## src/rtl/pe_wb_arbiter.sv

```systemverilog
// Writeback arbiter for the PE register file write port: EX results have priority,
// long-latency results queue in a small FIFO and are tracked in a pending scoreboard.
module pe_wb_arbiter #(
  parameter int DATA_WIDTH     = 32,
  parameter int RF_INDEX_WIDTH = 5,
  parameter int FIFO_DEPTH     = 2,
  parameter int STARVE_LIMIT   = 4
) (
  input  logic                         iClk,
  input  logic                         iReset,
  input  logic                         iEX_WB_Valid,
  input  logic [RF_INDEX_WIDTH-1:0]    iEX_WB_Addr,
  input  logic [DATA_WIDTH-1:0]        iEX_WB_Data,
  input  logic                         iLD_WB_Valid,
  output logic                         oLD_WB_Ready,
  input  logic [RF_INDEX_WIDTH-1:0]    iLD_WB_Addr,
  input  logic [DATA_WIDTH-1:0]        iLD_WB_Data,
  output logic [RF_INDEX_WIDTH-1:0]    oWB_RF_Write_Addr,
  output logic [DATA_WIDTH-1:0]        oWB_RF_Write_Data,
  output logic                         oWB_RF_Write_Enable,
  output logic                         oWB_Stall,
  output logic [2**RF_INDEX_WIDTH-1:0] oWB_Pending
);

  localparam int PTR_W = $clog2(FIFO_DEPTH);
  localparam int CNT_W = $clog2(STARVE_LIMIT + 1);
  localparam int NREG  = 2**RF_INDEX_WIDTH;

  logic [RF_INDEX_WIDTH-1:0] addrMem [FIFO_DEPTH];
  logic [DATA_WIDTH-1:0]     dataMem [FIFO_DEPTH];
  logic [FIFO_DEPTH-1:0]     slotValid;
  logic [FIFO_DEPTH-1:0]     slotValidNext;
  logic [PTR_W-1:0]          rdPtr;
  logic [PTR_W-1:0]          wrPtr;
  logic [PTR_W-1:0]          wrPtrNext;
  logic [CNT_W-1:0]          starveCnt;
  logic [CNT_W-1:0]          starveCntNext;
  logic [NREG-1:0]           pendingNext;
  logic                      exEff;
  logic                      fifoEmpty;
  logic                      pop;
  logic                      push;

  assign exEff     = iEX_WB_Valid && (iEX_WB_Addr >= RF_INDEX_WIDTH'(2));
  assign fifoEmpty = !slotValid[rdPtr];
  assign pop       = !exEff && !fifoEmpty;
  assign push      = iLD_WB_Valid && oLD_WB_Ready && (iLD_WB_Addr >= RF_INDEX_WIDTH'(2));
  assign wrPtrNext = push ? wrPtr + PTR_W'(1) : wrPtr;

  // Pending is rebuilt from the surviving slots, so a popped register stays set
  // while any other queued entry (or this cycle's push) still targets it.
  always_comb begin
    slotValidNext = slotValid;
    if (pop)  slotValidNext[rdPtr] = 1'b0;
    if (push) slotValidNext[wrPtr] = 1'b1;
    pendingNext = '0;
    for (int unsigned i = 0; i < FIFO_DEPTH; i++) begin
      if (slotValidNext[i] && !(push && PTR_W'(i) == wrPtr))
        pendingNext[addrMem[PTR_W'(i)]] = 1'b1;
    end
    if (push) pendingNext[iLD_WB_Addr] = 1'b1;
  end

  always_comb begin
    starveCntNext = starveCnt;
    if (pop || fifoEmpty)
      starveCntNext = '0;
    else if (starveCnt < CNT_W'(STARVE_LIMIT))
      starveCntNext = starveCnt + CNT_W'(1);
  end

  always_ff @(posedge iClk) begin
    if (push) begin
      addrMem[wrPtr] <= iLD_WB_Addr;
      dataMem[wrPtr] <= iLD_WB_Data;
    end
  end

  always_ff @(posedge iClk) begin
    if (iReset) begin
      slotValid           <= '0;
      rdPtr               <= '0;
      wrPtr               <= '0;
      starveCnt           <= '0;
      oLD_WB_Ready        <= 1'b0;
      oWB_RF_Write_Addr   <= '0;
      oWB_RF_Write_Data   <= '0;
      oWB_RF_Write_Enable <= 1'b0;
      oWB_Stall           <= 1'b0;
      oWB_Pending         <= '0;
    end else begin
      slotValid    <= slotValidNext;
      wrPtr        <= wrPtrNext;
      starveCnt    <= starveCntNext;
      oLD_WB_Ready <= !slotValidNext[wrPtrNext];
      oWB_Stall    <= (starveCntNext >= CNT_W'(STARVE_LIMIT));
      oWB_Pending  <= pendingNext;
      if (exEff) begin
        oWB_RF_Write_Addr   <= iEX_WB_Addr;
        oWB_RF_Write_Data   <= iEX_WB_Data;
        oWB_RF_Write_Enable <= 1'b1;
      end else if (pop) begin
        oWB_RF_Write_Addr   <= addrMem[rdPtr];
        oWB_RF_Write_Data   <= dataMem[rdPtr];
        oWB_RF_Write_Enable <= 1'b1;
        rdPtr               <= rdPtr + PTR_W'(1);
      end else begin
        oWB_RF_Write_Enable <= 1'b0;
      end
    end
  end

endmodule

```

## config.mk

```make
export PLATFORM = asap7
export DESIGN_NAME = pe_wb_arbiter
export DESIGN_NICKNAME = d
export VERILOG_FILES = /design/src/rtl/pe_wb_arbiter.sv
export SDC_FILE = /design/constraint.sdc
export NUM_CORES = 1
export LEC_CHECK = 0
export ABC_AREA = 1
export ABC_CLOCK_PERIOD_IN_PS = 280
export BUFFER_PORTS_ARGS = -buffer_cell BUFx3_ASAP7_75t_R
export CAP_MARGIN = 0
export CORE_MARGIN = 0.5
export CORE_UTILIZATION = 57
export CORNER = TC
export DETAILED_ROUTE_END_ITERATION = 7
export GPL_TIMING_DRIVEN = 0
export PLACE_DENSITY = 0.82
export SLEW_MARGIN = 20
export SYNTH_ARGS = -nofsm -noshare
export SYNTH_HDL_FRONTEND = slang
export SYNTH_SLANG_ARGS = --single-unit
export TNS_END_PERCENT = 5
```

## constraint.sdc

```tcl
# times in ps, capacitances in fF
create_clock -name iClk -period 280 [get_ports iClk]
set_input_delay 28 -clock iClk [delete_from_list [all_inputs] [get_ports iClk]]
set_output_delay 28 -clock iClk [all_outputs]
set_load 3 [all_outputs]
```

[Word level (Yosys, flattened, before mapping)]
Memory sizes are Yosys's and may differ from the RTL's. A register that Yosys moved wholly into a read port is not among the register bits.
Cells that the tools add are included.
Word-level totals
  memories kept: 2
  output and inout port bits: 72
  bits in writable memories: 74
  flip-flop bits (word level): 79
  word-level logic and storage cells: 92
  input bits: 78
Operators by class
  reduce and logical (&&, ||, !) cells: 21
  muxes and demuxes: 34
  bitwise operators: 7
  add/subtract/negate cells: 3
  magnitude comparators: 15
Memories
  dataMem: words 2, width 32, rd ports 1, clocked after memory_dff 1, write ports 1, line 30  | logic [DATA_WIDTH-1:0] dataMem [FIFO_DEPTH];
  addrMem: words 2, width 5, rd ports 3, clocked after memory_dff 1, write ports 1, line 29  | logic [RF_INDEX_WIDTH-1:0] addrMem [FIFO_DEPTH];
Operators with widths (count)
  32-bit two-way mux: 5
  32-bit bitwise OR: 2
  5-bit by 6-bit < comparator with 1-bit output (second input constant): 3
  1-bit two-way mux: 18
  1-bit demux with 5-bit select: 3
  5-bit by 1-bit greater-or-equal comparator with 1-bit output (second input constant): 3
  1-bit logical AND: 13
  5-bit by 2-bit greater-or-equal comparator with 1-bit output (second input constant): 2
  5-bit two-way mux: 2
  1-bit by 2-bit < comparator with 1-bit output (second input constant): 3
  3-bit two-way mux: 2
  1-bit logical NOT: 5
  2-bit two-way mux: 2
  3-bit by 1-bit adder with 3-bit output (second input constant): 1
  3-bit greater-or-equal comparator (second input constant): 1
  3-bit < comparator (second input constant): 1
  1-bit adder (second input constant): 2
  2-bit bitwise AND: 1
  1-bit demux with 1-bit select: 2
  1-bit greater-or-equal comparator (second input constant): 2
  1-bit inverter: 2
  2-bit inverter: 1
  2-bit bitwise OR: 1
  2-bit AND reduction: 1
  2 further kinds: 2

[Depth between registers and ports, before layout]
Gate-level depths: netlist of the first run.
  depth in word-level cells: 15
  depth in mapped cells: 8
  mapped depth without buffers: 7

[Worst setup path before layout of the first run]
OpenSTA, ideal clock, no wires.
  path kind: register to register
  from: register oLD_WB_Ready
  to: register slotValid[1]
  buffers on the path: 2
  path slack: 18.0 ps
  arrival time: 243.0 ps
  period minus slack after synthesis: 262.0 ps
  stages on the path, launching flop included: 8
  cells stage by stage: DFFHQNx1 > INVx2 > AND2x2 > OAI21x1 > NOR2x2 > BUFx4f > BUFx2 > OA21x2
On the way
  word-level cells in the longest chain between the ends: 3
RTL lines
  start, declared: line 15  | output logic oLD_WB_Ready,
  start signal, assigned: line 95  | oLD_WB_Ready <= !slotValidNext[wrPtrNext];
  1-bit logical AND (2 in a row): line 47  | assign push = iLD_WB_Valid && oLD_WB_Ready && (iLD_WB_Addr >= RF_INDEX_WIDTH'(2));
  2-bit two-way mux: line 55  | if (push) slotValidNext[wrPtr] = 1'b1;
  end signal, assigned: line 92  | slotValid <= slotValidNext;
  end, declared: line 31  | logic [FIFO_DEPTH-1:0] slotValid;
No other way between the ends.
A chain may end at the register's enable or synchronous reset.

[Final worst setup path of the first run]
  from: register oLD_WB_Ready
  to: memory addrMem[1][2]
On the way
  word-level cells in the longest chain between the ends: 4
RTL lines
  1-bit logical AND (2 in a row): line 47
  1-bit two-way mux: line 73  | if (push) begin
  1-bit two-way mux (implied by the code): line 74  | addrMem[wrPtr] <= iLD_WB_Addr;
  end, declared: line 29
No other way between the ends.

==> results.tsv, run 1 <==
metric	value	unit
cts_max_path_buffers	2	
multi_input_area	58.01	um^2
drive_gt1_share	38.57	%
hold_path.class	input pin to flip-flop	
p_leak	137.3	nW
grt_pass1_vias	8730	
die_area	228.0	um^2
mostFrequentLayoutCell	BUFx2	
worstSetupPathType	flip-flop to flip-flop	
yosysUniqueCellTypes	25	
cp_common_cell	BUFx4f	
crit_path_end_kind	flip-flop	
final.period_utilization	99.12	%
core	197.1	um^2
grt_overflow	0	
slew_violations	0	
setup_violations	0	
initialDrtViolationCount	130	
r2r-start	oLD_WB_Ready	
clkLatencyLatePin	89	ps
grt_max_degree	17	
die_w	15.10	um
hpwl	1.690	mm
ioPinCount	150	
critPathSlowestCell	DFFHQNx1	
hold_viol_final	0	
worstPathRequired	357	ps
crit_path_start_kind	flip-flop	
reg2reg_depth	8	
fillers	844	
regToRegSetupSlack	2	ps
grt_usage	14.69	%
cts_tree	done	
syn_to_final_growth	34.91	%
syn_avg_cell_area	0.1258	um^2
numClockSinks	153	
wl	2.760	mm
clk_pin_slew	17	ps
relSlewSlack	61.18	%
status	finished, final reports clean	
crit_path_max_incr_delay	53	ps
whs_endpoint	oWB_RF_Write_Addr[1]	
fin_worst_skew	10.52	ps
rows	52	
routedWlPerCell	1.967	um
htree_levels	4	
first_pass_iters	5	
numCtsBuffers	17	
synth_area	113.3	um^2
regArea	44.63	um^2
placed_cells	1152	
avgViaCountPerCell	6.780	
gp_congestion	0.5548	
tightest_slew	124.2	ps
grt_pass1_wl	4.263	mm
port_buffers	147	
start_util	57.49	%
critPathMaxFanout	10	
antenna_cells	0	
seq_area_frac_synth	39.37	%
cap_violations	0	
cp_cell_sequence	INVx2, AND2x2, OAI21x1, NOR2x2, BUFx4f, BUFx4f, NOR2x1, AO21x1	
cts_root_buf	BUFx4	
nets	1364	
drc	0	
die_h	15.10	um
min_from	iEX_WB_Addr[1]	
finalNonFillerCells	1403	
min_period	277.5	ps
r2r_end	addrMem[1][2]	
syn-num-nets	979	
ir_drop	7228	uV
syn_inst	901	
max_freq	3603	MHz
holdPathStages	5	
ys_warn_count	1	
ant_nets	0	
layout_common_cells	BUFx2 (254), BUFx3 (157), DFFHQNx1 (152), INVx1 (131), NOR2x1 (122)	
synth-seq-cells	153	
vias	9513	
cp_data_arrival_time	354	ps
utilization	77.55	%
powerDensity	15030	mW/mm^2
[what timing repair did]
| action | 4_1_cts | 5_1_grt |
|---|---|---|
| hold endpoints to repair | 109 | 5 |
| pin swaps | 1 | 0 |
| hold buffers | 211 | 4 |
| resized for setup | 4 | 6 |
| setup buffers | 0 | 4 |
| endpoints found under the setup margin | 34 | 124 |
[worst max-delay path by stage]
stage	depth (start not counted)	startpoint	endpoint	slack, ps
after floorplan	7	oLD_WB_Ready	slotValid[1]	18
after CTS	8	oLD_WB_Ready	addrMem[1][3]	2
after global routing	8	oLD_WB_Ready	addrMem[1][4]	-4
final	8	oLD_WB_Ready	addrMem[1][2]	2
after global placement	7	rdPtr	oWB_RF_Write_Data[30]	-2
after detailed placement	7	rdPtr	oWB_RF_Write_Data[29]	-6
[cell type report]
| class | count | share of cell area, % |
|---|---|---|
| multi-input combinational | 557 | 37.95 |
| sequential | 153 | 29.19 |
| clock buffer | 24 | 3.815 |
| clock inverter | 8 | 1.021 |
| timing repair buffer | 366 | 18.93 |
| tap | 104 | 1.984 |
| inverter | 133 | 3.834 |
| buffer | 58 | 3.271 |
[through the flow]
| stage | area (um^2) | total power [mW] | hold WS (ps) | setup TNS, ps | setup slack [ps] |
|---|---|---|---|---|---|
| floorplan | 113.3 | 1.379 | 36.20 | 0 | 18.03 |
| finish | 152.9 | 2.298 | 1.687 | 0 | 2.472 |
| CTS | 152.0 | 2.273 | 0.2975 | 0 | 2.231 |
| global route | 152.9 | 2.343 | 0.5654 | -29.02 | -4.173 |
| detailed placement | 129.2 | 1.481 | 52.77 | -121.6 | -6.044 |
| global placement | 129.2 | 1.476 | 52.48 | -13.08 | -1.631 |
[cells in the mapped netlist (all sizes together)]
cell / instances / area [um^2]
AOI22: 35 / 5.103
OA21: 10 / 1.021
DFFHQN: 153 / 44.61
AND4: 13 / 1.327
NAND3: 34 / 5.453
NAND2: 38 / 3.324
NOR3: 12 / 1.925
AND3: 41 / 3.587
OR3: 4 / 0.3499
OR2: 1 / 0.08748
BUF: 58 / 4.841
AOI21: 101 / 11.78
INV: 133 / 5.847
AND2: 23 / 2.012
NOR2: 128 / 11.55
OAI21: 4 / 0.4666
AO21: 111 / 9.710
XOR2: 2 / 0.3208
[where the power goes]
| group | internal (mW) | leakage [nW] | switching, mW | total (mW) |
|---|---|---|---|---|
| sequential | 0.837 | 34.6 | 0.0966 | 0.933 |
| clock | 0.466 | 10.2 | 0.287 | 0.753 |
| combinational | 0.281 | 92.5 | 0.331 | 0.612 |
| total | 1.58 | 137 | 0.715 | 2.30 |
[sequential cells by signal, indices dropped and copies added (netlist names), named ones only]
signal	count
dataMem	64
oWB_Pending	32
oWB_RF_Write_Data	32
addrMem	10
oWB_RF_Write_Addr	5
slotValid	2
starveCnt	2
oLD_WB_Ready	1
oWB_RF_Write_Enable	1
oWB_Stall	1
rdPtr	1
wrPtr	1
[critical path: cells and delay by family (launching register included)]
family / cells / cell delay [ps]
flops: 1 / 53
compound gates: 2 / 55
buf+inv: 3 / 82
simple gates: 3 / 67
[kinds of logic (layout without fill, tap and decap cells)]
kind of cell,Yosys count,after routing,share of synthesized area [%]
flip-flops,153,153,39.37
AND/OR/NAND/NOR,294,294,26.13
XOR/XNOR,2,2,0.2831
buffers and inverters,191,589,9.431
AO/OA/AOI/OAI,261,261,24.78
[metal layers]
layer  vias to the layer above  global-route usage, %  routed length (um)
M1                        3706                      -                   -
M2                        4991                  32.31                 961
M3                         696                  31.78                1414
M4                         120                  3.609                 310
M5                           0                  3.331                  74
M6                           0                      0                   0
M7                           -                      0                   0
Note: power is estimated with default switching activity, not from simulation.
==> run 2, diff against run 1 <==
--- a/config.mk
+++ b/config.mk
@@ -6,7 +6,7 @@
 export NUM_CORES = 1
 export LEC_CHECK = 0
 export ABC_AREA = 1
-export ABC_CLOCK_PERIOD_IN_PS = 280
+export ABC_CLOCK_PERIOD_IN_PS = 290
 export BUFFER_PORTS_ARGS = -buffer_cell BUFx3_ASAP7_75t_R
 export CAP_MARGIN = 0
 export CORE_MARGIN = 0.5
==> constraint.sdc (replaced) <==
# times in ps, capacitances in fF
create_clock -name iClk -period 290 [get_ports iClk]
set_input_delay 29 -clock iClk [delete_from_list [all_inputs] [get_ports iClk]]
set_output_delay 29 -clock iClk [all_outputs]
set_load 3 [all_outputs]
==> run 2 against run 1 <==
Hold slack better by 0.98 ps. Design area is 0.47% lower. Wire length is 3.7% lower. Sequential power is 3.5% lower. Via count is 2.9% lower. Sequential share of layout area is 0.14 points higher. Critical path type unchanged. Largest cell class unchanged.
==> results.tsv, run 2 (same netlist as run 1, synthesis figures left out) <==
metric	value	unit
status	finished, final reports clean	
grt_pass1_wl	4.140	mm
grt_usage	14.28	%
r2r_end	dataMem[1][21]	
start_util	57.49	%
setup_violations	0	
rows	52	
reg2reg_depth	8	
power	2.215	mW
wl_m3	1.352	mm
syn_to_final_growth	34.28	%
holdPathStages	5	
final.period_utilization	97.95	%
final_area	152.2	um^2
wl_m4	290	um
avgViaCountPerCell	6.617	
die_h	15.10	um
cts_max_path_buffers	2	
mostFrequentLayoutCell	BUFx2	
clkLatencyLatePin	85	ps
cap_violations	0	
regMostFlops	dataMem	
first_pass_iters	4	
cp_data_arrival_time	362	ps
vias	9238	
cts_tree	done	
p_leak	136.6	nW
cp-startpoint	oLD_WB_Ready	
port_buffers	147	
numClockSinks	153	
grt_max_degree	17	
crit_path_end_kind	flip-flop	
initialDrtViolationCount	145	
antenna_cells	0	
ioPinCount	150	
ant_nets	0	
r2r-start	oLD_WB_Ready	
routedWlPerCell	1.904	um
tightest_slew	124.4	ps
whs_endpoint	oWB_RF_Write_Addr[4]	
critPathMaxFanout	10	
drc	0	
htree_levels	4	
relSlewSlack	61.13	%
regToRegSetupSlack	6	ps
placed_area	129.2	um^2
min_period	284.1	ps
fin_worst_skew	5.542	ps
top_regs	dataMem (64), oWB_Pending (32), oWB_RF_Write_Data (32)	
max_freq	3520	MHz
cts_root_buf	BUFx4	
powerDensity	14560	mW/mm^2
layout_common_cells	BUFx2 (251), BUFx3 (156), DFFHQNx1 (152), INVx1 (131), NOR2x1 (122)	
routed.top_layer	M5	
nets	1357	
core	197.1	um^2
wl	2.658	mm
gp_congestion	0.5548	
crit_path_start_kind	flip-flop	
die_w	15.10	um
worstPathRequired	368	ps
grt_overflow	0	
min_from	iEX_WB_Addr[4]	
worstSetupPathType	flip-flop to flip-flop	
hold_viol_final	0	
slew_violations	0	
die_area	228.0	um^2
ir_drop	6112	uV
m2_length	935	um
hold_path.class	input pin to flip-flop	
numCtsBuffers	17	
grt_pass1_vias	8527	
drive_gt1_share	38.24	%
largest_reg_flops	64	
hpwl	1.690	mm
clk_pin_slew	17	ps
-- run 2: power breakdown --
| part | switching, mW | total [mW] | internal, mW |
|---|---|---|---|
| clock network | 0.278 | 0.728 | 0.450 |
| registers | 0.0918 | 0.900 | 0.808 |
| logic | 0.317 | 0.587 | 0.270 |
-- run 2: how the worst max path moves through the flow --
stage / to / slack, ps / cells past startpoint
after global placement: oWB_RF_Write_Data[13] / 8 / 8
after global routing: dataMem[1][21] / -0.02 / 8
after floorplan: slotValid[1] / 28 / 7
after detailed placement: oWB_RF_Write_Data[29] / 4 / 7
final: dataMem[1][21] / 6 / 8
after CTS: oWB_RF_Write_Data[30] / 2 / 7
-- run 2: routing by layer --
layer / track usage, % / up-vias
M1: - / 3692
M2: 31.88 / 4789
M3: 30.14 / 639
M4: 3.609 / 118
M5: 3.583 / 0
M6: 0 / 0
M7: 0 / -
-- run 2: repair_timing --
action / CTS / global route
hold buffers: 206 / 6
endpoints found under the hold margin: 109 / 7
resized for setup: 0 / 7
setup endpoints to repair: 0 / 36
setup buffers: 0 / 0
-- run 2: layout make-up --
cell class,instances,area [um^2]
clock buffer,24,5.832
multi-input combinational,557,58.01
clock inverter,8,1.560
timing repair buffer,359,28.31
inverter,133,5.861
buffer,58,4.913
tap,104,3.033
sequential,153,44.63
fill,846,44.96
-- run 2: through the flow --
stage	hold slack (ps)	instances	utilization, %	setup WS, ps	TNS (ps)
after global placement	53.48	1152	65.55	8.204	0
after CTS	0.1072	1390	76.92	2.473	0
after detailed placement	53.77	1152	65.55	3.956	0
final	2.663	1396	77.19	5.942	0
after floorplan	37.20	901	-	28.03	0
after global routing	0.2702	1396	77.19	-0.02262	-0.02262
-- run 2: worst max-delay path, stage by stage (launching register included) --
cell      delay [ps]
DFFHQNx1          53
INVx2             15
AND2x2            27
OAI21x1           39
NOR2x2            27
BUFx4f            32
BUFx4f            33
NOR2x1            17
AO21x1            25
==> run 3, diff against run 2 <==
--- a/config.mk
+++ b/config.mk
@@ -10,11 +10,11 @@
 export BUFFER_PORTS_ARGS = -buffer_cell BUFx3_ASAP7_75t_R
 export CAP_MARGIN = 0
 export CORE_MARGIN = 0.5
-export CORE_UTILIZATION = 57
+export CORE_UTILIZATION = 30
 export CORNER = TC
+export CTS_CLUSTER_SIZE = 8
 export DETAILED_ROUTE_END_ITERATION = 7
 export GPL_TIMING_DRIVEN = 0
-export PLACE_DENSITY = 0.82
 export SLEW_MARGIN = 20
 export SYNTH_ARGS = -nofsm -noshare
 export SYNTH_HDL_FRONTEND = slang
==> run 3 against run 2 <==
Clock power down 11%. Non-clock buffer count grew 10. Design area is 1.3% higher. Total power shrank 4.1%. Count of clock-buffer cells in the layout decreased by 5. Cell count grew 3.4%. Maximum frequency rose by 2.6%. First-iteration DRC count decreased by 14%. Flip-flop and latch count unchanged.
==> results.tsv, run 3 (same netlist as run 1, synthesis figures left out) <==
metric	value	unit
die_h	20.43	um
tightest_slew	124.2	ps
fillers	1864	
core	371.6	um^2
r2r-start	oLD_WB_Ready	
clkLatencyLatePin	87	ps
m2_length	1.176	mm
first_pass_iters	3	
reg2reg_depth	7	
worstPathRequired	363	ps
routedWlPerCell	1.880	um
die_area	417.5	um^2
placed_cells	1190	
numClockSinks	153	
power.internal	1.423	mW
drive_gt1_share	38.71	%
final.period_utilization	95.48	%
ir_drop	4960	uV
cts_tree	done	
die_w	20.43	um
combPwrFrac	27.3	%
critPathMaxFanout	10	
slew_violations	0	
clk_pin_slew	18	ps
cp_data_arrival_time	349	ps
regToRegSetupSlack	13	ps
powerDensity	13770	mW/mm^2
critPathSlowestCell	DFFHQNx1	
mostFrequentLayoutCell	BUFx2	
grt_pass1_vias	8473	
cts_root_buf	BUFx4	
syn_to_final_growth	36.07	%
layout_common_cells	BUFx2 (257), BUFx3 (159), DFFHQNx1 (152), INVx1 (131), NOR2x1 (122)	
wl_m3	1.281	mm
r2r_end	addrMem[1][2]	
start_util	30.49	%
worstSetupPathType	flip-flop to flip-flop	
grt_usage	8.151	%
relSlewSlack	61.17	%
holdPathStages	3	
hpwl	1.943	mm
postCtsSetupRepairBufs	0	
port_buffers	147	
fin_worst_skew	6.156	ps
largest_reg_flops	64	
gp_congestion	0.5714	
hold_path.class	input pin to flip-flop	
setup_violations	0	
rows	71	
rsz0062_at_grt	false	
clockPowerShare	30.5	%
status	finished, final reports clean	
htree_levels	4	
hold-worst-slack	9.947	ps
crit_path_start_kind	flip-flop	
ioPinCount	150	
power_frac_seq	42.1	%
min_from	iReset	
grt_max_degree	18	
min_period	276.9	ps
initialDrtViolationCount	124	
cap_violations	0	
cp_cell_sequence	INVx2, AND2x2, OAI21x1, NOR2x2, BUFx4f, BUFx2, AO21x1	
avgViaCountPerCell	6.138	
wl	2.714	mm
max_freq	3611	MHz
top_regs	dataMem (64), oWB_Pending (32), oWB_RF_Write_Data (32)	
finalNonFillerCells	1444	
p_sw	700.1	uW
drc	0	
wl_m4	178	um
vias	8863	
crit_path_end_kind	flip-flop	
whs_endpoint	oWB_RF_Write_Data[6]	
ant_nets	0	
grt_pass1_wl	4.241	mm
nets	1367	
switching_share	32.97	%
grt_overflow	0	
crit_path_max_incr_delay	53	ps
antenna_cells	0	
numCtsBuffers	17	
utilization	41.49	%
regMostFlops	dataMem	
p_leak	136.2	nW
cts_max_path_buffers	2	
hold_viol_final	0	
## run 3: cell types whose count changed in the layout (fill, tap and decap cells not counted), moves of 2 or more
cell | before | now
BUFx2 | 251 | 257
CKINVDCx5p33 | 1 | 5
BUFx24 | 5 | 2
BUFx3 | 156 | 159
BUFx4f | 6 | 3
BUFx6f | 3 | 6
INVx5 | 3 | 1
INVx8 | 0 | 2
## run 3: worst max-delay path by stage
stage / from / to / slack (ps) / cells after the start
after floorplan: oLD_WB_Ready / slotValid[1] / 28 / 7
after global placement: iEX_WB_Addr[1] / oWB_RF_Write_Data[13] / -4 / 8
after detailed placement: iEX_WB_Addr[1] / oWB_RF_Write_Data[13] / -7 / 8
after CTS: rdPtr / oWB_RF_Write_Data[10] / 5 / 7
after global routing: oLD_WB_Ready / dataMem[1][17] / 0.5 / 7
final: oLD_WB_Ready / addrMem[1][2] / 13 / 7
## run 3: power groups by stage
stage / logic [mW] / clock network, mW / registers, mW
after floorplan: 0.422 / 0 / 0.910
after global placement: 0.519 / 0 / 0.916
after detailed placement: 0.521 / 0 / 0.916
after CTS: 0.581 / 0.658 / 0.894
after global routing: 0.612 / 0.679 / 0.900
final: 0.581 / 0.648 / 0.894
## run 3: routing by layer
layer,vias up,part of all wire [%],GRT usage [%]
M1,3712,-,-
M2,4670,43,19.68
M3,369,47,16.04
M4,112,6.6,2.077
M5,0,2.9,1.910
M6,0,0,0
M7,-,0,0
## run 3: timing repair
| item | CTS | global route |
|---|---|---|
| resized for setup | 2 | 11 |
| hold buffers | 218 | 4 |
| cloned | 0 | 0 |
| endpoints found under the setup margin | 10 | 56 |
| hold endpoints to repair | 115 | 5 |
| pin swaps | 0 | 2 |
## run 3: worst max-delay path, delay by kind of cell, from the launching register on
kind | cells | cell delay [ps]
AOI/OAI and AO/OA | 2 | 63
and+or+nand+nor | 2 | 53
DFF | 1 | 53
buffers and inverters | 3 | 87
## run 3: metrics by stage
stage | TNS [ps] | cell area, um^2 | worst slack [ps] | power [mW]
after floorplan | 0 | 113.3 | 28.03 | 1.331
after global placement | -7.011 | 130.3 | -3.734 | 1.435
after detailed placement | -50.68 | 130.3 | -6.545 | 1.437
after CTS | 0 | 153.7 | 4.534 | 2.133
after global routing | 0 | 154.2 | 0.5361 | 2.191
final | 0 | 154.2 | 13.10 | 2.123
## run 3: area by class of cell
type | count | area, um^2 | share of cell area (%)
Multi-Input combinational cell | 557 | 58.01 | 37.63
Sequential cell | 153 | 44.63 | 28.95
Timing Repair Buffer | 369 | 29.04 | 18.84
Inverter | 133 | 5.861 | 3.801
Buffer | 58 | 5.045 | 3.272
Clock buffer | 19 | 4.243 | 2.752
Tap cell | 142 | 4.141 | 2.686
Clock inverter | 13 | 3.208 | 2.080
